This run uses the ASAP7 PDK with modified .lib files. The gates' delay, capacitance and power values were changed, so the results differ from those of the original ASAP7. The other PDK files (.lef, .gds, wire RC) are unchanged.

--- src/rtl/run_control_pkg.sv ---
// Shared types and defaults for the run-control sequencer and its watchdog.
package run_control_pkg;

  typedef enum logic [2:0] {
    ST_IDLE    = 3'd0,
    ST_RUN     = 3'd1,
    ST_PAUSED  = 3'd2,
    ST_STEP    = 3'd3,
    ST_DONE    = 3'd4,
    ST_TIMEOUT = 3'd5
  } run_state_t;

  localparam int unsigned DEFAULT_CYCLE_LIMIT = 500;

  // States in which the core is allowed to advance.
  function automatic logic is_run_state(run_state_t s);
    return (s == ST_RUN) || (s == ST_STEP);
  endfunction

endpackage

--- src/rtl/run_control_if.sv ---
// Host-facing control/status bundle of the run-control sequencer.
interface run_control_if #(
  parameter int WIDTH = 32
);
  logic             start;
  logic             pause_req;
  logic             resume_req;
  logic             step_req;
  logic             isHalt;
  logic [WIDTH-1:0] ret_val;
  logic             cpu_run;
  logic             busy;
  logic             paused;
  logic             done;
  logic             timeout;
  logic [WIDTH-1:0] result;
  logic [WIDTH-1:0] cycle_count;

  modport master (
    output start, pause_req, resume_req, step_req, isHalt, ret_val,
    input  cpu_run, busy, paused, done, timeout, result, cycle_count
  );

  modport slave (
    input  start, pause_req, resume_req, step_req, isHalt, ret_val,
    output cpu_run, busy, paused, done, timeout, result, cycle_count
  );
endinterface

--- src/rtl/run_watchdog.sv ---
// Run-cycle counter with a combinational "this increment reaches the limit" flag.
module run_watchdog
  import run_control_pkg::*;
#(
  parameter int          WIDTH       = 32,
  parameter int unsigned CYCLE_LIMIT = DEFAULT_CYCLE_LIMIT
) (
  input  logic             clk,
  input  logic             rst,
  input  logic             clear,
  input  logic             inc,
  output logic [WIDTH-1:0] count,
  output logic             limit_hit
);

  logic [WIDTH-1:0] count_reg;
  logic [WIDTH-1:0] count_inc;

  assign count_inc = count_reg + 1'b1;
  // Compared against the post-increment value so the limit cycle itself is counted.
  assign limit_hit = (count_inc == WIDTH'(CYCLE_LIMIT));
  assign count     = count_reg;

  always_ff @(posedge clk) begin
    if (rst) begin
      count_reg <= '0;
    end else if (clear) begin
      count_reg <= '0;
    end else if (inc) begin
      count_reg <= count_inc;
    end
  end

endmodule

--- src/rtl/run_control.sv ---
// Run-control sequencer: gates the core clock-enable, supports pause/step/resume,
// captures the halt return value and stops runaway runs via the watchdog.
module run_control
  import run_control_pkg::*;
#(
  parameter int          WIDTH       = 32,
  parameter int unsigned CYCLE_LIMIT = DEFAULT_CYCLE_LIMIT
) (
  input  logic          clk,
  input  logic          rst,
  run_control_if.slave  bus
);

  run_state_t       state_reg, state_next;
  logic [WIDTH-1:0] result_reg, result_next;
  logic             cpu_run_reg, busy_reg, paused_reg, done_reg, timeout_reg;
  logic             count_clear;
  logic             limit_hit;
  logic [WIDTH-1:0] count;

  run_watchdog #(
    .WIDTH       (WIDTH),
    .CYCLE_LIMIT (CYCLE_LIMIT)
  ) u_watchdog (
    .clk       (clk),
    .rst       (rst),
    .clear     (count_clear),
    .inc       (cpu_run_reg),
    .count     (count),
    .limit_hit (limit_hit)
  );

  always_comb begin
    state_next  = state_reg;
    result_next = result_reg;
    count_clear = 1'b0;
    case (state_reg)
      ST_IDLE, ST_DONE, ST_TIMEOUT: begin
        if (bus.start) begin
          state_next  = ST_RUN;
          result_next = '0;
          count_clear = 1'b1;
        end
      end
      ST_RUN, ST_STEP: begin
        // Halt outranks the watchdog so a core finishing on the last allowed cycle still reports done.
        if (bus.isHalt) begin
          state_next  = ST_DONE;
          result_next = bus.ret_val;
        end else if (limit_hit) begin
          state_next = ST_TIMEOUT;
        end else if (state_reg == ST_STEP) begin
          state_next = ST_PAUSED;
        end else if (bus.pause_req) begin
          state_next = ST_PAUSED;
        end
      end
      ST_PAUSED: begin
        if (bus.resume_req) begin
          state_next = ST_RUN;
        end else if (bus.step_req) begin
          state_next = ST_STEP;
        end
      end
      default: state_next = ST_IDLE;
    endcase
  end

  // Status flags are decoded from the next state so they change on the same edge as the state.
  always_ff @(posedge clk) begin
    if (rst) begin
      state_reg   <= ST_IDLE;
      result_reg  <= '0;
      cpu_run_reg <= 1'b0;
      busy_reg    <= 1'b0;
      paused_reg  <= 1'b0;
      done_reg    <= 1'b0;
      timeout_reg <= 1'b0;
    end else begin
      state_reg   <= state_next;
      result_reg  <= result_next;
      cpu_run_reg <= is_run_state(state_next);
      busy_reg    <= is_run_state(state_next) || (state_next == ST_PAUSED);
      paused_reg  <= (state_next == ST_PAUSED);
      done_reg    <= (state_next == ST_DONE);
      timeout_reg <= (state_next == ST_TIMEOUT);
    end
  end

  assign bus.cpu_run     = cpu_run_reg;
  assign bus.busy        = busy_reg;
  assign bus.paused      = paused_reg;
  assign bus.done        = done_reg;
  assign bus.timeout     = timeout_reg;
  assign bus.result      = result_reg;
  assign bus.cycle_count = count;

endmodule

--- src/flat_wrapper.sv ---
// flat-port wrapper written by rule: the top's interface ports become plain ports
module run_control_flat import run_control_pkg::*;
#(
  parameter int          WIDTH       = 32,
  parameter int unsigned CYCLE_LIMIT = DEFAULT_CYCLE_LIMIT
)
  (clk, rst, bus_start, bus_pause_req, bus_resume_req, bus_step_req, bus_isHalt, bus_ret_val, bus_cpu_run, bus_busy, bus_paused, bus_done, bus_timeout, bus_result, bus_cycle_count);
  run_control_if #(.WIDTH(WIDTH)) bus_i ();
  input  logic clk;
  input  logic rst;
  input wire logic [$bits(bus_i.start)-1:0] bus_start;
  input wire logic [$bits(bus_i.pause_req)-1:0] bus_pause_req;
  input wire logic [$bits(bus_i.resume_req)-1:0] bus_resume_req;
  input wire logic [$bits(bus_i.step_req)-1:0] bus_step_req;
  input wire logic [$bits(bus_i.isHalt)-1:0] bus_isHalt;
  input wire logic [$bits(bus_i.ret_val)-1:0] bus_ret_val;
  output wire logic [$bits(bus_i.cpu_run)-1:0] bus_cpu_run;
  output wire logic [$bits(bus_i.busy)-1:0] bus_busy;
  output wire logic [$bits(bus_i.paused)-1:0] bus_paused;
  output wire logic [$bits(bus_i.done)-1:0] bus_done;
  output wire logic [$bits(bus_i.timeout)-1:0] bus_timeout;
  output wire logic [$bits(bus_i.result)-1:0] bus_result;
  output wire logic [$bits(bus_i.cycle_count)-1:0] bus_cycle_count;
  assign bus_i.start = bus_start;
  assign bus_i.pause_req = bus_pause_req;
  assign bus_i.resume_req = bus_resume_req;
  assign bus_i.step_req = bus_step_req;
  assign bus_i.isHalt = bus_isHalt;
  assign bus_i.ret_val = bus_ret_val;
  assign bus_cpu_run = bus_i.cpu_run;
  assign bus_busy = bus_i.busy;
  assign bus_paused = bus_i.paused;
  assign bus_done = bus_i.done;
  assign bus_timeout = bus_i.timeout;
  assign bus_result = bus_i.result;
  assign bus_cycle_count = bus_i.cycle_count;
  run_control #(.WIDTH(WIDTH), .CYCLE_LIMIT(CYCLE_LIMIT)) u_core (.clk(clk), .rst(rst), .bus(bus_i));
endmodule
--- config.mk ---
export PLATFORM = asap7
export DESIGN_NAME = run_control_flat
export DESIGN_NICKNAME = d
export VERILOG_FILES = /design/src/rtl/run_control_pkg.sv /design/src/rtl/run_control_if.sv /design/src/rtl/run_watchdog.sv /design/src/rtl/run_control.sv /design/src/flat_wrapper.sv
export SDC_FILE = /design/constraint.sdc
export NUM_CORES = 1
export LEC_CHECK = 0
export ABC_AREA = 1
export BUFFER_PORTS_ARGS = -buffer_cell BUFx2_ASAP7_75t_R
export CELL_PAD_IN_SITES_DETAIL_PLACEMENT = 0
export CELL_PAD_IN_SITES_GLOBAL_PLACEMENT = 1
export CORE_ASPECT_RATIO = 1.2
export CORE_MARGIN = 1.2
export CORE_UTILIZATION = 43
export CORNER = WC
export DETAILED_ROUTE_END_ITERATION = 10
export PLACE_DENSITY_LB_ADDON = 0.1
export SLEW_MARGIN = 25
export SYNTH_ARGS = -nofsm -noshare
export SYNTH_HDL_FRONTEND = slang
export SYNTH_SLANG_ARGS = --single-unit
export WC_NLDM_LIB_FILES = /design/modified/asap7sc7p5t_AO_RVT_SS_nldm_211120.lib /design/modified/asap7sc7p5t_INVBUF_RVT_SS_nldm_220122.lib /design/modified/asap7sc7p5t_OA_RVT_SS_nldm_211120.lib /design/modified/asap7sc7p5t_SIMPLE_RVT_SS_nldm_211120.lib /design/modified/asap7sc7p5t_SEQ_RVT_SS_nldm_220123.lib
--- constraint.sdc ---
# times in ps, capacitances in fF
create_clock -name clk -period 1260 [get_ports clk]
set_clock_uncertainty 5 [all_clocks]
set_input_delay 126 -clock clk [delete_from_list [all_inputs] [get_ports clk]]
set_output_delay 126 -clock clk [all_outputs]
set_load 5 [all_outputs]
--- asap7_excerpts/config.mk ---
# Excerpt of asap7/config.mk
# The design's config.mk overrides what is set with ?=.
export DONT_USE_CELLS          = *x1p*_ASAP7* *xp*_ASAP7*
export DONT_USE_CELLS          += SDF* ICG*
export IO_PLACER_H             ?= M4
export IO_PLACER_V             ?= M5
export MIN_ROUTING_LAYER       ?= M2
export MIN_CLK_ROUTING_LAYER   ?= M4
export MAX_ROUTING_LAYER       ?= M7
--- asap7_excerpts/tech.lef ---
# Excerpt of asap7/lef/asap7_tech_1x_201209.lef
LAYER M1
  TYPE ROUTING ;
  DIRECTION VERTICAL ;
  PITCH 0.036 ;
  WIDTH 0.018 ;
END M1
LAYER M2
  TYPE ROUTING ;
  DIRECTION HORIZONTAL ;
  WIDTH 0.018 ;
  PITCH 0.045 0.036 ;
END M2
LAYER M3
  TYPE ROUTING ;
  DIRECTION VERTICAL ;
  PITCH 0.036 ;
  WIDTH 0.018 ;
END M3
LAYER M4
  TYPE ROUTING ;
  DIRECTION HORIZONTAL ;
  PITCH 0.048 ;
  WIDTH 0.024 ;
END M4
LAYER M5
  TYPE ROUTING ;
  DIRECTION VERTICAL ;
  PITCH 0.048 ;
  WIDTH 0.024 ;
END M5
LAYER M6
  TYPE ROUTING ;
  DIRECTION HORIZONTAL ;
  PITCH 0.064 ;
  WIDTH 0.032 ;
END M6
LAYER M7
  TYPE ROUTING ;
  DIRECTION VERTICAL ;
  PITCH 0.064 ;
  WIDTH 0.032 ;
  TYPE ROUTING ;
  DIRECTION VERTICAL ;
END M7
# Excerpt of asap7/lef/asap7sc7p5t_28_R_1x_220121a.lef
SITE asap7sc7p5t
  CLASS CORE ;
  SIZE 0.054 BY 0.270 ;
END asap7sc7p5t
--- asap7_excerpts/setRC.tcl ---
# Excerpt of asap7/setRC.tcl
# kohm/um and fF/um, for estimates until the routed wires are extracted.
set_layer_rc -layer M2 -resistance 4.62311E-02 -capacitance 1.84542E-01
set_layer_rc -layer M3 -resistance 3.63251E-02 -capacitance 1.53955E-01
set_layer_rc -layer M4 -resistance 2.03083E-02 -capacitance 1.89434E-01
set_layer_rc -layer M5 -resistance 1.93005E-02 -capacitance 1.71593E-01
set_layer_rc -layer M6 -resistance 1.18619E-02 -capacitance 1.76146E-01
set_layer_rc -layer M7 -resistance 1.25311E-02 -capacitance 1.47030E-01
set_wire_rc -signal -resistance 3.23151E-02 -capacitance 1.73323E-01
set_wire_rc -clock -resistance 5.13971E-02 -capacitance 1.44549E-01
--- asap7_excerpts/modified/cells.lib ---
/* modified .lib: these are not the original PDK's values */
/* An excerpt, not the whole library; the values are the modified ones that the flow read. Cells:
   for some kinds of gate, the type with the most total area after synthesis of run 1. It also
   covers part of the worst setup path after synthesis of run 1. Delay tables are given for some
   arcs of that path, cut to the rows and columns near its slews and loads. Of an arc's conditions,
   only those that set its delay on the path are kept. Further tables are examples, with their first
   few index points only. All files have the units and conditions of the first. Other cells,
   attributes and tables are omitted. */
/* /design/modified/asap7sc7p5t_AO_RVT_SS_nldm_211120.lib (modified) */
library (asap7sc7p5t_AO_RVT_SS_nldm_211120) {
  delay_model : table_lookup;
  capacitive_load_unit (1,ff);
  leakage_power_unit : "1pW";
  time_unit : "1ps";
  voltage_unit : "1V";
  input_threshold_pct_fall : 50;
  input_threshold_pct_rise : 50;
  nom_voltage : 0.63;
  output_threshold_pct_fall : 50;
  output_threshold_pct_rise : 50;
  slew_lower_threshold_pct_fall : 10;
  slew_lower_threshold_pct_rise : 10;
  slew_upper_threshold_pct_fall : 90;
  slew_upper_threshold_pct_rise : 90;
  lu_table_template (delay_template_7x7_x1) {
    variable_1 : input_net_transition;
    variable_2 : total_output_net_capacitance;
  }
  power_lut_template (power_template_7x7_x1) {
    variable_1 : input_transition_time;
    variable_2 : total_output_net_capacitance;
  }
  cell (AO21x1_ASAP7_75t_R) {
    area : 0.08748;
    leakage_power () {
      value : 2967.76;
    }
    pin (Y) {
      direction : output;
      function : "(A1 * A2) + (B)";
      max_capacitance : 46.08;
      internal_power () {
        related_pin : "B";
        when : "(!A1 * !A2)";
        rise_power (power_template_7x7_x1) {
          index_1 ("5, 10, 20");
          index_2 ("0.72, 1.44, 2.88");
          values ( \
            "0.0437607, 0.0451963, 0.0462934", \
            "0.0424931, 0.0439842, 0.045185", \
            "0.0401625, 0.0414818, 0.0429757" \
          );
        }
      }
    }
    pin (A1) {
      direction : input;
      capacitance : 0.4682;
    }
    pin (A2) {
      direction : input;
      capacitance : 0.480709;
    }
    pin (B) {
      direction : input;
      capacitance : 0.481518;
    }
  }
  cell (AOI21x1_ASAP7_75t_R) {
    area : 0.11664;
    pin (Y) {
      direction : output;
      function : "(!A1 * !B) + (!A2 * !B)";
      max_capacitance : 23.04;
      timing () {
        related_pin : "A2";
        timing_sense : negative_unate;
        timing_type : combinational;
        cell_rise (delay_template_7x7_x1) {
          index_1 ("20, 40, 80");
          index_2 ("2.88, 5.76, 11.52");
          values ( \
            "32.3544, 50.4415, 86.5054", \
            "37.3414, 55.4367, 91.6158", \
            "45.9806, 65.6498, 101.778" \
          );
        }
      }
    }
    pin (A1) {
      direction : input;
      capacitance : 0.9368;
    }
    pin (A2) {
      direction : input;
      capacitance : 0.80567;
    }
    pin (B) {
      direction : input;
      capacitance : 0.970378;
    }
  }
}
/* /design/modified/asap7sc7p5t_INVBUF_RVT_SS_nldm_220122.lib (modified) */
library (asap7sc7p5t_INVBUF_RVT_SS_nldm_211120) {
  lu_table_template (delay_template_7x7_x1) {
    variable_1 : input_net_transition;
    variable_2 : total_output_net_capacitance;
  }
  cell (BUFx12f_ASAP7_75t_R) {
    area : 0.26244;
    pin (Y) {
      direction : output;
      function : "A";
      max_capacitance : 368.64;
      timing () {
        related_pin : "A";
        timing_sense : positive_unate;
        timing_type : combinational;
        cell_rise (delay_template_7x7_x1) {
          index_1 ("10, 20");
          index_2 ("5.76, 11.52");
          values ( \
            "20.5388, 24.0836", \
            "23.8126, 27.3344" \
          );
        }
      }
    }
    pin (A) {
      direction : input;
      capacitance : 2.58919;
    }
  }
  cell (BUFx2_ASAP7_75t_R) {
    area : 0.0729;
    leakage_power () {
      value : 2866.57;
    }
    pin (Y) {
      direction : output;
      function : "A";
      max_capacitance : 92.16;
    }
    pin (A) {
      direction : input;
      capacitance : 0.602735;
    }
  }
  cell (INVx1_ASAP7_75t_R) {
    area : 0.04374;
    leakage_power () {
      value : 855.661;
    }
    pin (Y) {
      direction : output;
      function : "!A";
      max_capacitance : 46.08;
      timing () {
        related_pin : "A";
        timing_sense : negative_unate;
        timing_type : combinational;
        cell_rise (delay_template_7x7_x1) {
          index_1 ("5, 10");
          index_2 ("0.72, 1.44");
          values ( \
            "10.5322, 15.5007", \
            "12.4078, 17.4106" \
          );
        }
      }
    }
    pin (A) {
      direction : input;
      capacitance : 0.497739;
    }
  }
}
/* /design/modified/asap7sc7p5t_OA_RVT_SS_nldm_211120.lib (modified) */
library (asap7sc7p5t_OA_RVT_SS_nldm_211120) {
  lu_table_template (delay_template_7x7_x1) {
    variable_1 : input_net_transition;
    variable_2 : total_output_net_capacitance;
  }
  cell (OA211x2_ASAP7_75t_R) {
    area : 0.11664;
    leakage_power () {
      value : 4130.28;
    }
    pin (Y) {
      direction : output;
      function : "(A1 * B * C) + (A2 * B * C)";
      max_capacitance : 92.16;
    }
    pin (A1) {
      direction : input;
      capacitance : 0.457043;
    }
    pin (A2) {
      direction : input;
      capacitance : 0.486217;
    }
    pin (B) {
      direction : input;
      capacitance : 0.368591;
    }
    pin (C) {
      direction : input;
      capacitance : 0.378908;
    }
  }
  cell (OAI21x1_ASAP7_75t_R) {
    area : 0.11664;
    pin (Y) {
      direction : output;
      function : "(!A1 * !A2) + (!B)";
      max_capacitance : 46.08;
      timing () {
        related_pin : "A2";
        timing_sense : negative_unate;
        timing_type : combinational;
        cell_fall (delay_template_7x7_x1) {
          index_1 ("20, 40, 80");
          index_2 ("0.72, 1.44");
          values ( \
            "13.2792, 16.2425", \
            "16.8081, 20.2289", \
            "21.9246, 26.3798" \
          );
        }
      }
    }
    pin (A1) {
      direction : input;
      capacitance : 1.03852;
    }
    pin (A2) {
      direction : input;
      capacitance : 0.883111;
    }
    pin (B) {
      direction : input;
      capacitance : 1.17924;
    }
  }
}
/* /design/modified/asap7sc7p5t_SIMPLE_RVT_SS_nldm_211120.lib (modified) */
library (asap7sc7p5t_SIMPLE_RVT_SS_nldm_211120) {
  lu_table_template (delay_template_7x7_x1) {
    variable_1 : input_net_transition;
    variable_2 : total_output_net_capacitance;
  }
  power_lut_template (power_template_7x7_x1) {
    variable_1 : input_transition_time;
    variable_2 : total_output_net_capacitance;
  }
  cell (AND2x2_ASAP7_75t_R) {
    area : 0.08748;
    leakage_power () {
      value : 4810.52;
    }
    pin (Y) {
      direction : output;
      function : "(A * B)";
      max_capacitance : 92.16;
    }
    pin (A) {
      direction : input;
      capacitance : 0.416171;
    }
    pin (B) {
      direction : input;
      capacitance : 0.456061;
    }
  }
  cell (AND3x2_ASAP7_75t_R) {
    area : 0.10206;
    pin (Y) {
      direction : output;
      function : "(A * B * C)";
      max_capacitance : 92.16;
      timing () {
        related_pin : "A";
        timing_sense : positive_unate;
        timing_type : combinational;
        cell_rise (delay_template_7x7_x1) {
          index_1 ("40, 80");
          index_2 ("1.44, 2.88, 5.76");
          values ( \
            "44.2196, 50.1003, 59.9568", \
            "53.8965, 59.9045, 69.7855" \
          );
        }
      }
    }
    pin (A) {
      direction : input;
      capacitance : 0.509703;
    }
    pin (B) {
      direction : input;
      capacitance : 0.473818;
    }
    pin (C) {
      direction : input;
      capacitance : 0.504266;
    }
  }
  cell (NAND2x1_ASAP7_75t_R) {
    area : 0.08748;
    leakage_power () {
      value : 1489.05;
    }
    pin (Y) {
      direction : output;
      function : "(!A) + (!B)";
      max_capacitance : 46.08;
      internal_power () {
        related_pin : "B";
        rise_power (power_template_7x7_x1) {
          index_1 ("5, 10, 20");
          index_2 ("0.72, 1.44, 2.88");
          values ( \
            "0.082062, 0.0846288, 0.086496", \
            "0.0786918, 0.0819057, 0.0841317", \
            "0.0760746, 0.0778082, 0.0810534" \
          );
        }
      }
    }
    pin (A) {
      direction : input;
      capacitance : 0.804662;
    }
    pin (B) {
      direction : input;
      capacitance : 0.804266;
    }
  }
  cell (NAND2x2_ASAP7_75t_R) {
    area : 0.1458;
    pin (Y) {
      direction : output;
      function : "(!A) + (!B)";
      max_capacitance : 92.16;
      timing () {
        related_pin : "B";
        timing_sense : negative_unate;
        timing_type : combinational;
        cell_rise (delay_template_7x7_x1) {
          index_1 ("10, 20");
          index_2 ("2.88, 5.76");
          values ( \
            "19.3798, 28.8523", \
            "22.721, 32.4167" \
          );
        }
      }
    }
    pin (A) {
      direction : input;
      capacitance : 1.55836;
    }
    pin (B) {
      direction : input;
      capacitance : 1.66253;
    }
  }
  cell (NOR2x1_ASAP7_75t_R) {
    area : 0.08748;
    leakage_power () {
      value : 2231.67;
    }
    pin (Y) {
      direction : output;
      function : "(!A * !B)";
      max_capacitance : 46.08;
    }
    pin (A) {
      direction : input;
      capacitance : 0.855587;
    }
    pin (B) {
      direction : input;
      capacitance : 0.869645;
    }
  }
  cell (NOR2x2_ASAP7_75t_R) {
    area : 0.1458;
    pin (Y) {
      direction : output;
      function : "(!A * !B)";
      max_capacitance : 92.16;
      timing () {
        related_pin : "B";
        timing_sense : negative_unate;
        timing_type : combinational;
        cell_fall (delay_template_7x7_x1) {
          index_1 ("20, 40");
          index_2 ("1.44, 2.88, 5.76");
          values ( \
            "20.6064, 25.6401, 35.0541", \
            "27.4085, 34.3075, 45.0109" \
          );
        }
      }
    }
    pin (A) {
      direction : input;
      capacitance : 1.64722;
    }
    pin (B) {
      direction : input;
      capacitance : 1.75377;
    }
  }
  cell (OR2x2_ASAP7_75t_R) {
    area : 0.08748;
    leakage_power () {
      value : 4274.68;
    }
    pin (Y) {
      direction : output;
      function : "(A) + (B)";
      max_capacitance : 92.16;
    }
    pin (A) {
      direction : input;
      capacitance : 0.515607;
    }
    pin (B) {
      direction : input;
      capacitance : 0.530635;
    }
  }
  cell (OR2x6_ASAP7_75t_R) {
    area : 0.17496;
    pin (Y) {
      direction : output;
      function : "(A) + (B)";
      max_capacitance : 184.32;
      timing () {
        related_pin : "B";
        timing_sense : positive_unate;
        timing_type : combinational;
        cell_rise (delay_template_7x7_x1) {
          index_1 ("20, 40, 80");
          index_2 ("2.88, 5.76, 11.52");
          values ( \
            "25.0225, 28.2607, 33.6454", \
            "30.6234, 33.706, 39.0305", \
            "39.904, 43.1528, 48.5688" \
          );
        }
      }
    }
    pin (A) {
      direction : input;
      capacitance : 1.03481;
    }
    pin (B) {
      direction : input;
      capacitance : 1.01921;
    }
  }
  cell (XOR2x2_ASAP7_75t_R) {
    area : 0.16038;
    leakage_power () {
      value : 7932.59;
    }
    pin (Y) {
      direction : output;
      function : "(A * !B) + (!A * B)";
      max_capacitance : 92.16;
      timing () {
        related_pin : "A";
        timing_sense : negative_unate;
        timing_type : combinational;
        when : "B";
        cell_fall (delay_template_7x7_x1) {
          index_1 ("10, 20");
          index_2 ("1.44, 2.88, 5.76, 11.52");
          values ( \
            "32.3274, 35.9112, 42.078, 53.5518", \
            "34.748, 38.3592, 44.5644, 56.0557" \
          );
        }
      }
    }
    pin (A) {
      direction : input;
      capacitance : 0.965871;
    }
    pin (B) {
      direction : input;
      capacitance : 1.02732;
    }
  }
}
/* /design/modified/asap7sc7p5t_SEQ_RVT_SS_nldm_220123.lib (modified) */
library (asap7sc7p5t_SEQ_RVT_SS_nldm_220123) {
  lu_table_template (delay_template_7x7) {
    variable_1 : input_net_transition;
    variable_2 : total_output_net_capacitance;
  }
  power_lut_template (passive_power_template_7x1) {
    variable_1 : input_transition_time;
  }
  cell (DFFHQNx1_ASAP7_75t_R) {
    area : 0.2916;
    leakage_power () {
      value : 5352.01;
    }
    pin (QN) {
      direction : output;
      function : "IQN";
      max_capacitance : 46.08;
      timing () {
        related_pin : "CLK";
        timing_sense : non_unate;
        timing_type : rising_edge;
        cell_rise (delay_template_7x7) {
          index_1 ("5, 10");
          index_2 ("2.88, 5.76");
          values ( \
            "89.0468, 110.158", \
            "90.8545, 111.962" \
          );
        }
      }
    }
    pin (CLK) {
      direction : input;
      capacitance : 0.464504;
      internal_power () {
        when : "(!D * !QN)";
        fall_power (passive_power_template_7x1) {
          index_1 ("5, 10");
          values ( \
            "0.306885, 0.305455" \
          );
        }
      }
    }
    pin (D) {
      direction : input;
      capacitance : 0.545715;
    }
    ff (IQN,IQNN) {
      clocked_on : "CLK";
      next_state : "!D";
    }
  }
}
# results with the modified .lib
Use of the excerpt's cells after synthesis of run 1:

Cells by type
* DFFHQNx1: count 72, total area 20.995 um2
* AO21x1: count 57, total area 4.986 um2
* NAND2x1: count 52, total area 4.549 um2
* OA211x2: count 38, total area 4.432 um2
* BUFx2: count 56, total area 4.082 um2
* INVx1: count 81, total area 3.543 um2
* OAI21x1: count 29, total area 3.383 um2
* OR2x2: count 38, total area 3.324 um2
* NOR2x1: count 30, total area 2.624 um2
* AOI21x1: count 22, total area 2.566 um2
* NAND2x2: count 16, total area 2.333 um2
* AND2x2: count 21, total area 1.837 um2
* NOR2x2: count 8, total area 1.166 um2
* OR2x6: count 3, total area 0.525 um2
* XOR2x2: count 3, total area 0.481 um2
* BUFx12f: count 1, total area 0.262 um2
* AND3x2: count 1, total area 0.102 um2
* types not in the excerpt (13): count 70, total area 7.130 um2
* total: count 598, total area 68.322 um2

Cell delays on the worst setup path before layout of run 1:

OpenSTA, ideal clock, no wires.

* kind: register to register
* launch clock arrival: 0.0 ps

Arcs
* DFFHQNx1: arc CLK to QN, transitions rise to rise, slew at the input 0.0 ps, fanout 7, load 5.43 fF, arc delay 105.9 ps, output arrival 105.9 ps
* NOR2x2: arc A to Y, transitions rise to fall, slew at the input 92.7 ps, fanout 3, load 2.11 fF, arc delay 49.5 ps, output arrival 155.4 ps
* AND2x2: arc A to Y, transitions fall to fall, slew at the input 48.4 ps, fanout 2, load 2.17 fF, arc delay 42.1 ps, output arrival 197.5 ps
* NAND2x2: arc B to Y, transitions fall to rise, slew at the input 17.5 ps, fanout 6, load 4.21 fF, arc delay 26.3 ps, output arrival 223.8 ps
* OR2x6: arc B to Y, transitions rise to rise, slew at the input 43.1 ps, fanout 1, load 2.59 fF, arc delay 31.0 ps, output arrival 254.9 ps
* BUFx12f: arc A to Y, transitions rise to rise, slew at the input 11.9 ps, fanout 6, load 6.10 fF, arc delay 21.4 ps, output arrival 276.2 ps
* XOR2x2: arc A to Y, transitions rise to fall, slew at the input 13.0 ps, fanout 3, load 3.29 fF, arc delay 37.5 ps, output arrival 313.8 ps
* NAND2x2: arc A to Y, transitions fall to rise, slew at the input 22.6 ps, fanout 1, load 1.75 fF, arc delay 22.3 ps, output arrival 336.1 ps
* NOR2x2: arc B to Y, transitions rise to fall, slew at the input 25.2 ps, fanout 1, load 1.83 fF, arc delay 23.9 ps, output arrival 359.9 ps
* NAND3x2: arc C to Y, transitions fall to rise, slew at the input 26.7 ps, fanout 4, load 2.90 fF, arc delay 33.9 ps, output arrival 393.8 ps
* OAI21x1: arc A2 to Y, transitions rise to fall, slew at the input 42.2 ps, fanout 1, load 0.80 fF, arc delay 17.5 ps, output arrival 411.3 ps
* AOI21x1: arc A2 to Y, transitions fall to rise, slew at the input 20.1 ps, fanout 4, load 4.04 fF, arc delay 39.6 ps, output arrival 451.0 ps
* AND3x2: arc A to Y, transitions rise to rise, slew at the input 67.3 ps, fanout 1, load 0.55 fF, arc delay 47.1 ps, output arrival 498.1 ps

* arrival: 498.1 ps
* data required time: 1226.0 ps
* slack: 728.0 ps

# results with the modified .lib
==> results.json, run 1 <==
{
  "path_buf_inv": 1,
  "diodes": 0,
  "period_share_pct": 46.2,
  "synthDistinctLibCells": 30,
  "synth_area_um2": 68.3,
  "cap_violations": 0,
  "wl_m4_um": 107,
  "drtPass1Iterations": 3,
  "stdcell_area_um2": 76.9,
  "vias": 4950,
  "drive_gt1_share_pct": 41.0,
  "clk_latency_ps": 86,
  "io_buffers": 107,
  "cts_buffers": 9,
  "num_rows": 50,
  "cp.required_ps": 1320,
  "multi_input_area_um2": 38.9,
  "grt.overflow.total": 0,
  "critPathKind": "flip-flop to flip-flop",
  "detail_route.vias_per_cell": 6.45,
  "critical_path_arrival_ps": 643,
  "totalPowerFinal_uw": 112,
  "avgSynthCellArea_um2": 0.114,
  "tightest_slew_ps": 213,
  "synth_common_cells": "81 x INVx1, 72 x DFFHQNx1, 57 x AO21x1, 56 x BUFx2, 52 x NAND2x1",
  "dieArea_um2": 225,
  "drt-m2-wl_um": 601,
  "dp_hpwl_mm": 1.20,
  "chipWidth_um": 13.9,
  "crit_family": "simple AND/OR/NAND/NOR gates",
  "yosysSeqAreaShare_pct": 30.7,
  "status": "finished clean",
  "final_antenna_net_count": 0,
  "yosysTopAreaCellShare_pct": 30.7,
  "n_fill_cell": 918,
  "synthAdderAreaFrac_pct": 0,
  "top_layer_used": "M5",
  "grt_pass1_vias": 4681,
  "cts_setup_buffers": 0,
  "setup_viol_count_final": 0,
  "routedWlPerCell_um": 1.99,
  "setup_tns_ps": 0,
  "cellLeakagePower_nw": 1670,
  "clk_pin_slew_ps": 34,
  "hold_viol": 0,
  "seq_area_um2": 21.0,
  "synth_compound_area_share_pct": 25.5,
  "synth-simple-area-share_pct": 30.8,
  "hp-class": "input pin to flip-flop",
  "cts_tree": "done",
  "cts_hold_buf": 0,
  "crit_slowest_cell": "DFFHQNx1",
  "fin_crit_ps": 582,
  "drc": 0,
  "slowest_delay_ps": 126,
  "yosysMostFrequentCell": "INVx1",
  "power_density_nw_per_um2": 1460,
  "drv_slew": 0,
  "cts.root.buffer_cell": "BUFx4",
  "relSlewSlack_pct": 33.3,
  "h-tree-depth": 3,
  "synth-seq-cells": 72,
  "cts_buffer_depth": 2,
  "placedCellCount": 752,
  "start_kind": "flip-flop",
  "first_iter_violations": 49,
  "crit_fanout": 8,
  "critPathCaptureType": "flip-flop",
  "fp.coreArea_um2": 155,
  "track_usage_pct": 8.34,
  "cts.sinks": 72,
  "cpMostUsedCell": "NAND2x2",
  "stdcell_count": 768,
  "ys_warn_count": 1,
  "cts_resized": 0,
  "synthXorXnorAreaFrac_pct": 0.704,
  "yosys-top-cells-area": "DFFHQNx1 31%, AO21x1 7.3%, NAND2x1 6.7%",
  "synthArstFlopShare_pct": 0,
  "wl_mm": 1.53,
  "syn_inst": 598,
  "synth_flop_cell": "DFFHQNx1",
  "routabilityCongestion": 0.542,
  "grt_pass1_wl_mm": 2.39,
  "dr_wl_m3_um": 756,
  "placed_cell_area_um2": 75.0,
  "nNetsFinal": 702,
  "crit_chain": "NOR2x2 -> NAND3x1 -> INVx2 -> NAND2x2 -> NAND2x2 -> NAND2x1 -> NOR2x1 -> AND3x1 -> NAND2x2 -> OAI21x1 -> AOI21x1 -> AND3x2",
  "grt_max_degree": 35,
  "max-vdd-ir-drop_mv": 0.408,
  "start_util_pct": 44.2,
  "synth_top_area_cell": "DFFHQNx1",
  "die_h_um": 16.2,
  "io_pins": 108,
  "synth_comb_area_leader": "simple AND/OR/NAND/NOR gates",
  "syn_nets": 637,
  "max_freq_mhz": 1720,
  "rsz0062_at_grt": "false",
  "syn_to_final_growth_pct": 12.5
}
[routing by layer]
layer / up-vias / global-route usage, %
M7: - / 0
M6: 0 / 0
M5: 0 / 3.04
M4: 66 / 1.94
M3: 229 / 17.1
M2: 2619 / 18.3
M1: 2036 / -
[worst reg2reg max path, stage delays in order (launching register included)]
cell and delay (ps):
DFFHQNx1 126, NOR2x2 59, NAND3x1 68, INVx2 29
NAND2x2 38, NAND2x2 25, NAND2x1 24, NOR2x1 24
AND3x1 28, NAND2x2 26, OAI21x1 17, AOI21x1 42
AND3x2 50
[path summary, 6_finish.rpt]
path                                 endpoint  cells after the start  slack, ps                         from
setup / recovery              u_core.bus.done                     12        678   u_core.u_watchdog.count[2]
hold / removal             u_core.bus.timeout                      2         59                          rst
setup reg to reg              u_core.bus.done                     12        678   u_core.u_watchdog.count[2]
hold reg to reg   u_core.u_watchdog.count[31]                      2         92  u_core.u_watchdog.count[31]
[cell families (layout without fill, tap and decap cells)]
| kind of cell | count (synthesis) | count (layout) |
|---|---|---|
| compound gates | 162 | 162 |
| xor+xnor | 3 | 3 |
| buf+inv | 147 | 217 |
| flops | 72 | 72 |
| simple gates | 214 | 214 |
[placed cells by master (no fill, tap or decap), drive strengths merged]
cell type  count
BUF          122
OR2           41
AOI22          8
AO21          57
OA21           7
OAI21         29
OA211         38
CKINVDC        1
NAND2         68
NOR3           1
AND4           1
OR3           24
INV           94
AND2          22
NOR2          38
AND3          13
AOI21         22
NAND3          4
AOI211         1
DFFHQN        72
OR4            2
XOR2           3
[per-stage QoR]
step           setup slack [ps]  hold WS [ps]  util [%]
2_1_floorplan               728          88.0         -
3_3_place_gp                682          90.7      48.5
3_5_place_dp                680          93.0      48.5
4_1_cts                     673          54.9      49.8
5_1_grt                     652          53.8      49.8
6_report                    678          59.1      49.8
[area by class of cell]
class / instances / share of cell area, %
Multi-Input combinational cell: 379 / 50.6
Sequential cell: 72 / 27.3
Timing Repair Buffer: 111 / 10.5
Inverter: 90 / 5.31
Tap cell: 100 / 3.79
Clock buffer: 11 / 1.65
Clock inverter: 5 / 0.815
[power by group]
group	leakage (nW)	total, mW	internal (mW)	switching (mW)
sequential	327	0.0446	0.0410	0.00327
combinational	1300	0.0373	0.0105	0.0256
clock	40.5	0.0301	0.00968	0.0204
No activity file was read; power rests on OpenSTA's default activity.
==> run 2, diff against run 1 <==
--- a/config.mk
+++ b/config.mk
@@ -11,7 +11,7 @@
 export CELL_PAD_IN_SITES_GLOBAL_PLACEMENT = 1
 export CORE_ASPECT_RATIO = 1.2
 export CORE_MARGIN = 1.2
-export CORE_UTILIZATION = 43
+export CORE_UTILIZATION = 39
 export CORNER = WC
 export DETAILED_ROUTE_END_ITERATION = 10
 export PLACE_DENSITY_LB_ADDON = 0.1
==> constraint.sdc (replaced) <==
# times in ps, capacitances in fF
create_clock -name clk -period 490 [get_ports clk]
set_clock_uncertainty 5 [all_clocks]
set_input_delay 49 -clock clk [delete_from_list [all_inputs] [get_ports clk]]
set_output_delay 49 -clock clk [all_outputs]
set_load 5 [all_outputs]
# results with the modified .lib
==> results.json, run 2 (synthesized netlist as in run 1, its figures left out) <==
{
  "status": "finished with violations",
  "violations": "negative setup slack",
  "start_kind": "flip-flop",
  "final_cell_mix": "228 x BUFx2, 81 x INVx1, 72 x DFFHQNx1",
  "crit_slowest_cell": "DFFHQNx1",
  "final_common_cell": "BUFx2",
  "hold_viol": 0,
  "max_freq_mhz": 1900,
  "max-vdd-ir-drop_mv": 0.993,
  "cts.sinks": 72,
  "clk_latency_ps": 86,
  "drtPass1Iterations": 3,
  "critPathKind": "flip-flop to flip-flop",
  "path_buf_inv": 2,
  "drv_slew": 0,
  "io_buffers": 107,
  "grt_pass1_vias": 5331,
  "fp.coreArea_um2": 172,
  "vias": 5565,
  "cts_tree": "done",
  "detail_route.vias_per_cell": 6.10,
  "grt_pass1_wl_mm": 2.64,
  "cellLeakagePower_nw": 2020,
  "slowest_delay_ps": 102,
  "worst_slack_ps": -37.0,
  "num_rows": 53,
  "drc": 0,
  "drive_gt1_share_pct": 52.0,
  "clk_pin_slew_ps": 35,
  "power_density_nw_per_um2": 3390,
  "cts_buffers": 9,
  "period_share_pct": 108,
  "start_util_pct": 39.8,
  "h-tree-depth": 3,
  "crit_fanout": 4,
  "diodes": 0,
  "placedCellCount": 876,
  "nNetsFinal": 841,
  "fin_crit_ps": 527,
  "setup_tns_ps": -220,
  "cts.root.buffer_cell": "BUFx4",
  "relSlewSlack_pct": 50.3,
  "hold_ws_ps": 7.83,
  "dieArea_um2": 245,
  "grt_max_degree": 36,
  "routabilityCongestion": 0.579,
  "crit_family": "simple AND/OR/NAND/NOR gates",
  "critPathCaptureType": "flip-flop",
  "dp_hpwl_mm": 1.35,
  "stdcell_count": 913,
  "critical_path_arrival_ps": 586,
  "crit_chain": "BUFx3 -> OR2x2 -> OR2x2 -> NOR2x1 -> NAND2x2 -> OAI21x1 -> NAND2x2 -> NAND2x2 -> NOR2x2 -> NAND3x2 -> BUFx3 -> OAI21x1 -> AOI21x1 -> NAND2x2 -> OAI21x1",
  "placed_cell_area_um2": 84.0,
  "cpMostUsedCell": "NAND2x2",
  "cts_buffer_depth": 2,
  "io_pins": 108,
  "cp.required_ps": 549,
  "rsz0062_at_grt": "true",
  "routedWlPerCell_um": 1.83,
  "first_iter_violations": 110,
  "final_antenna_net_count": 0,
  "grt.overflow.total": 0,
  "hp-class": "input pin to flip-flop",
  "syn_to_final_growth_pct": 28.8,
  "setup_viol_count_final": 8,
  "wl_mm": 1.68,
  "chipWidth_um": 14.5,
  "stdcell_area_um2": 88.0,
  "tightest_slew_ps": 159,
  "track_usage_pct": 8.49,
  "cap_violations": 0,
  "die_h_um": 16.9
}
-- run 2: cell count changes in the layout (fill, tap and decap cells not counted), sizes merged --
| cell | previous run | this run |
|---|---|---|
| BUF | 122 | 261 |
-- run 2: layout make-up --
| type | count | area (um2) |
|---|---|---|
| timing repair buffer | 250 | 18.6 |
| tap | 106 | 3.09 |
| multi-input combinational | 379 | 39.3 |
| fill | 964 | 83.5 |
| clock buffer | 11 | 1.27 |
| inverter | 90 | 4.10 |
| clock inverter | 5 | 0.627 |
| sequential | 72 | 21.0 |
-- run 2: report_power, final --
| part | switching [mW] | total (mW) | internal [mW] |
|---|---|---|---|
| Combinational | 0.0730 | 0.108 | 0.0335 |
| Clock | 0.0533 | 0.0783 | 0.0249 |
| Sequential | 0.00591 | 0.112 | 0.105 |
| Total | 0.132 | 0.298 | 0.164 |
-- run 2: worst min-delay path, stage by stage --
cell     delay [ps]
BUFx2            18
INVx1            10
NAND2x1          20
AOI21x1          22
-- run 2: layer usage --
metal  vias up  global-route usage [%]  wire [um]
M2        2945                    18.0        657
M1        2314                       -          -
M6           0                       0          0
M3         245                    18.2        845
M7           -                       0          0
M4          61                    1.91        107
M5           0                    2.93         65
-- run 2: metrics by stage --
stage | total power [mW] | util, % | setup WS [ps]
finish | 0.298 | 51.3 | -37.0
detailed placement | 0.221 | 49.0 | -44.2
global route | 0.313 | 51.3 | -53.5
global placement | 0.221 | 49.0 | -40.8
CTS | 0.301 | 51.1 | -33.5
floorplan | 0.197 | - | -39.1
-- run 2: timing repair --
| item | CTS | global route |
|---|---|---|
| hold buffers | 1 | 1 |
| gates cloned | 0 | 0 |
| setup endpoints to repair | 8 | 8 |
| setup buffers | 17 | 2 |
| endpoints found under the hold margin | 3 | 1 |
| pin swaps | 27 | 13 |
| gates resized for setup | 12 | 2 |
-- run 2: final timing paths --
check        cells after the start                           to                   startpoint  slack [ps]
max                             15              u_core.bus.busy   u_core.u_watchdog.count[9]         -37
min                              4          u_core.state_reg[1]               bus_resume_req           8
max reg2reg                     15              u_core.bus.busy   u_core.u_watchdog.count[9]         -37
min reg2reg                      2  u_core.u_watchdog.count[31]  u_core.u_watchdog.count[31]          92
==> run 3, diff against run 2 <==
--- a/config.mk
+++ b/config.mk
@@ -11,7 +11,7 @@
 export CELL_PAD_IN_SITES_GLOBAL_PLACEMENT = 1
 export CORE_ASPECT_RATIO = 1.2
 export CORE_MARGIN = 1.2
-export CORE_UTILIZATION = 39
+export CORE_UTILIZATION = 43
 export CORNER = WC
 export DETAILED_ROUTE_END_ITERATION = 10
 export PLACE_DENSITY_LB_ADDON = 0.1
==> constraint.sdc (replaced) <==
# times in ps, capacitances in fF
create_clock -name clk -period 580 [get_ports clk]
set_clock_uncertainty 5 [all_clocks]
set_input_delay 58 -clock clk [delete_from_list [all_inputs] [get_ports clk]]
set_output_delay 58 -clock clk [all_outputs]
set_load 5 [all_outputs]
# results with the modified .lib
==> results.json, run 3 (synthesized netlist as in run 1, its figures left out) <==
{
  "power_density_nw_per_um2": 3090,
  "start_util_pct": 44.2,
  "tightest_slew_ps": 223,
  "start_kind": "flip-flop",
  "h-tree-depth": 3,
  "hold_ws_ps": 12.7,
  "seq_power_share_pct": 39.8,
  "max-vdd-ir-drop_mv": 0.833,
  "clk_pin_slew_ps": 34,
  "cts_tree": "done",
  "grt_pass1_vias": 4805,
  "track_usage_pct": 8.58,
  "final_common_cell": "BUFx2",
  "drtPass1Iterations": 4,
  "period_share_pct": 95.5,
  "n_fill_cell": 918,
  "dieArea_um2": 225,
  "clkPwrFrac_pct": 26.3,
  "fp.coreArea_um2": 155,
  "routedWlPerCell_um": 1.99,
  "max_freq_mhz": 1810,
  "drive_gt1_share_pct": 43.1,
  "cts.root.buffer_cell": "BUFx4",
  "critPathKind": "flip-flop to flip-flop",
  "critical_path_arrival_ps": 615,
  "p_switching_uw": 109,
  "clk_latency_ps": 87,
  "multi_input_area_um2": 38.9,
  "io_pins": 108,
  "chipWidth_um": 13.9,
  "cts_buffers": 9,
  "fin_util_pct": 50.6,
  "relSlewSlack_pct": 30.3,
  "status": "finished clean",
  "wl_mm": 1.57,
  "fin_crit_ps": 554,
  "grt_max_degree": 34,
  "final_cell_mix": "132 x BUFx2, 81 x INVx1, 70 x DFFHQNx1",
  "die_h_um": 16.2,
  "cp.required_ps": 641,
  "grt_pass1_wl_mm": 2.46,
  "cts.sinks": 72,
  "cap_violations": 0,
  "vias": 5124,
  "detail_route.vias_per_cell": 6.49,
  "diodes": 0,
  "cellLeakagePower_nw": 1710,
  "syn_to_final_growth_pct": 14.4,
  "routabilityCongestion": 0.575,
  "first_iter_violations": 58,
  "dp_hpwl_mm": 1.24,
  "seq_area_um2": 21.0,
  "drv_slew": 0,
  "crit_fanout": 7,
  "rsz0062_at_grt": "false",
  "nNetsFinal": 723,
  "p_sw_share_pct": 44.9,
  "num_rows": 50,
  "drc": 0,
  "hold_viol": 0,
  "io_buffers": 107,
  "cellInternalPower_uw": 131,
  "final_antenna_net_count": 0,
  "hp-class": "input pin to flip-flop",
  "grt.overflow.total": 0,
  "cts_buffer_depth": 2,
  "setup_tns_ps": 0,
  "setup_viol_count_final": 0,
  "p_comb_share_pct": 33.9,
  "critPathCaptureType": "flip-flop"
}
[run 3: worst max-delay path: stages, from the launching register on]
cell	delay, ps
DFFHQNx1	110
NOR2x2	57
NAND2x2	48
NOR2x2	35
NAND2x2	37
OAI21x1	24
NAND2x1	33
NAND2x1	25
NOR2x2	29
NAND3x2	25
OR2x2	30
OAI21x1	30
AND3x2	43
[run 3: final timing paths]
path	from	end	slack, ps	cells past startpoint
setup / recovery	u_core.u_watchdog.count[0]	u_core.bus.done	26	12
hold / removal	rst	u_core.bus.timeout	13	3
setup reg to reg	u_core.u_watchdog.count[0]	u_core.bus.done	26	12
hold reg to reg	u_core.u_watchdog.count[31]	u_core.u_watchdog.count[31]	91	2
[run 3: layout make-up]
class	count	share of cell area (%)
Clock inverter	6	0.634
Multi-Input combinational cell	379	49.8
Timing Repair Buffer	132	12.3
Clock buffer	10	1.40
Sequential cell	72	26.9
Inverter	90	5.22
Tap cell	100	3.73
[run 3: power by group through the flow]
stage	Combinational (mW)	Clock (mW)	Sequential (mW)
finish	0.0820	0.0636	0.0963
detailed placement	0.0818	0	0.0995
global route	0.0868	0.0692	0.0969
global placement	0.0818	0	0.0993
floorplan	0.0682	0	0.0988
CTS	0.0824	0.0651	0.0964
[run 3: layer usage]
metal / routed length, um / GRT usage (%) / share of wire, % / vias to the layer above
M7: 0 / 0 / 0 / -
M6: 0 / 0 / 0 / 0
M5: 71 / 2.86 / 4.5 / 0
M4: 116 / 2.66 / 7.4 / 72
M3: 758 / 17.2 / 48 / 274
M2: 626 / 19.1 / 40 / 2700
M1: - / - / - / 2078
[run 3: timing repair]
item	CTS	global route
setup buffers	0	2
hold buffers	1	0
resized for setup	0	2
setup endpoints to repair	0	2
endpoints found under the hold margin	2	0
[run 3: through the flow]
step | cell area [um2] | instances | worst slack (ps) | power, mW
floorplan | 68.3 | 598 | 48.0 | 0.167
global placement | 76.3 | 770 | 27.6 | 0.181
detailed placement | 76.3 | 770 | 21.5 | 0.181
CTS | 78.0 | 787 | 19.0 | 0.244
global route | 78.1 | 789 | 1.92 | 0.253
finish | 78.1 | 789 | 26.3 | 0.242
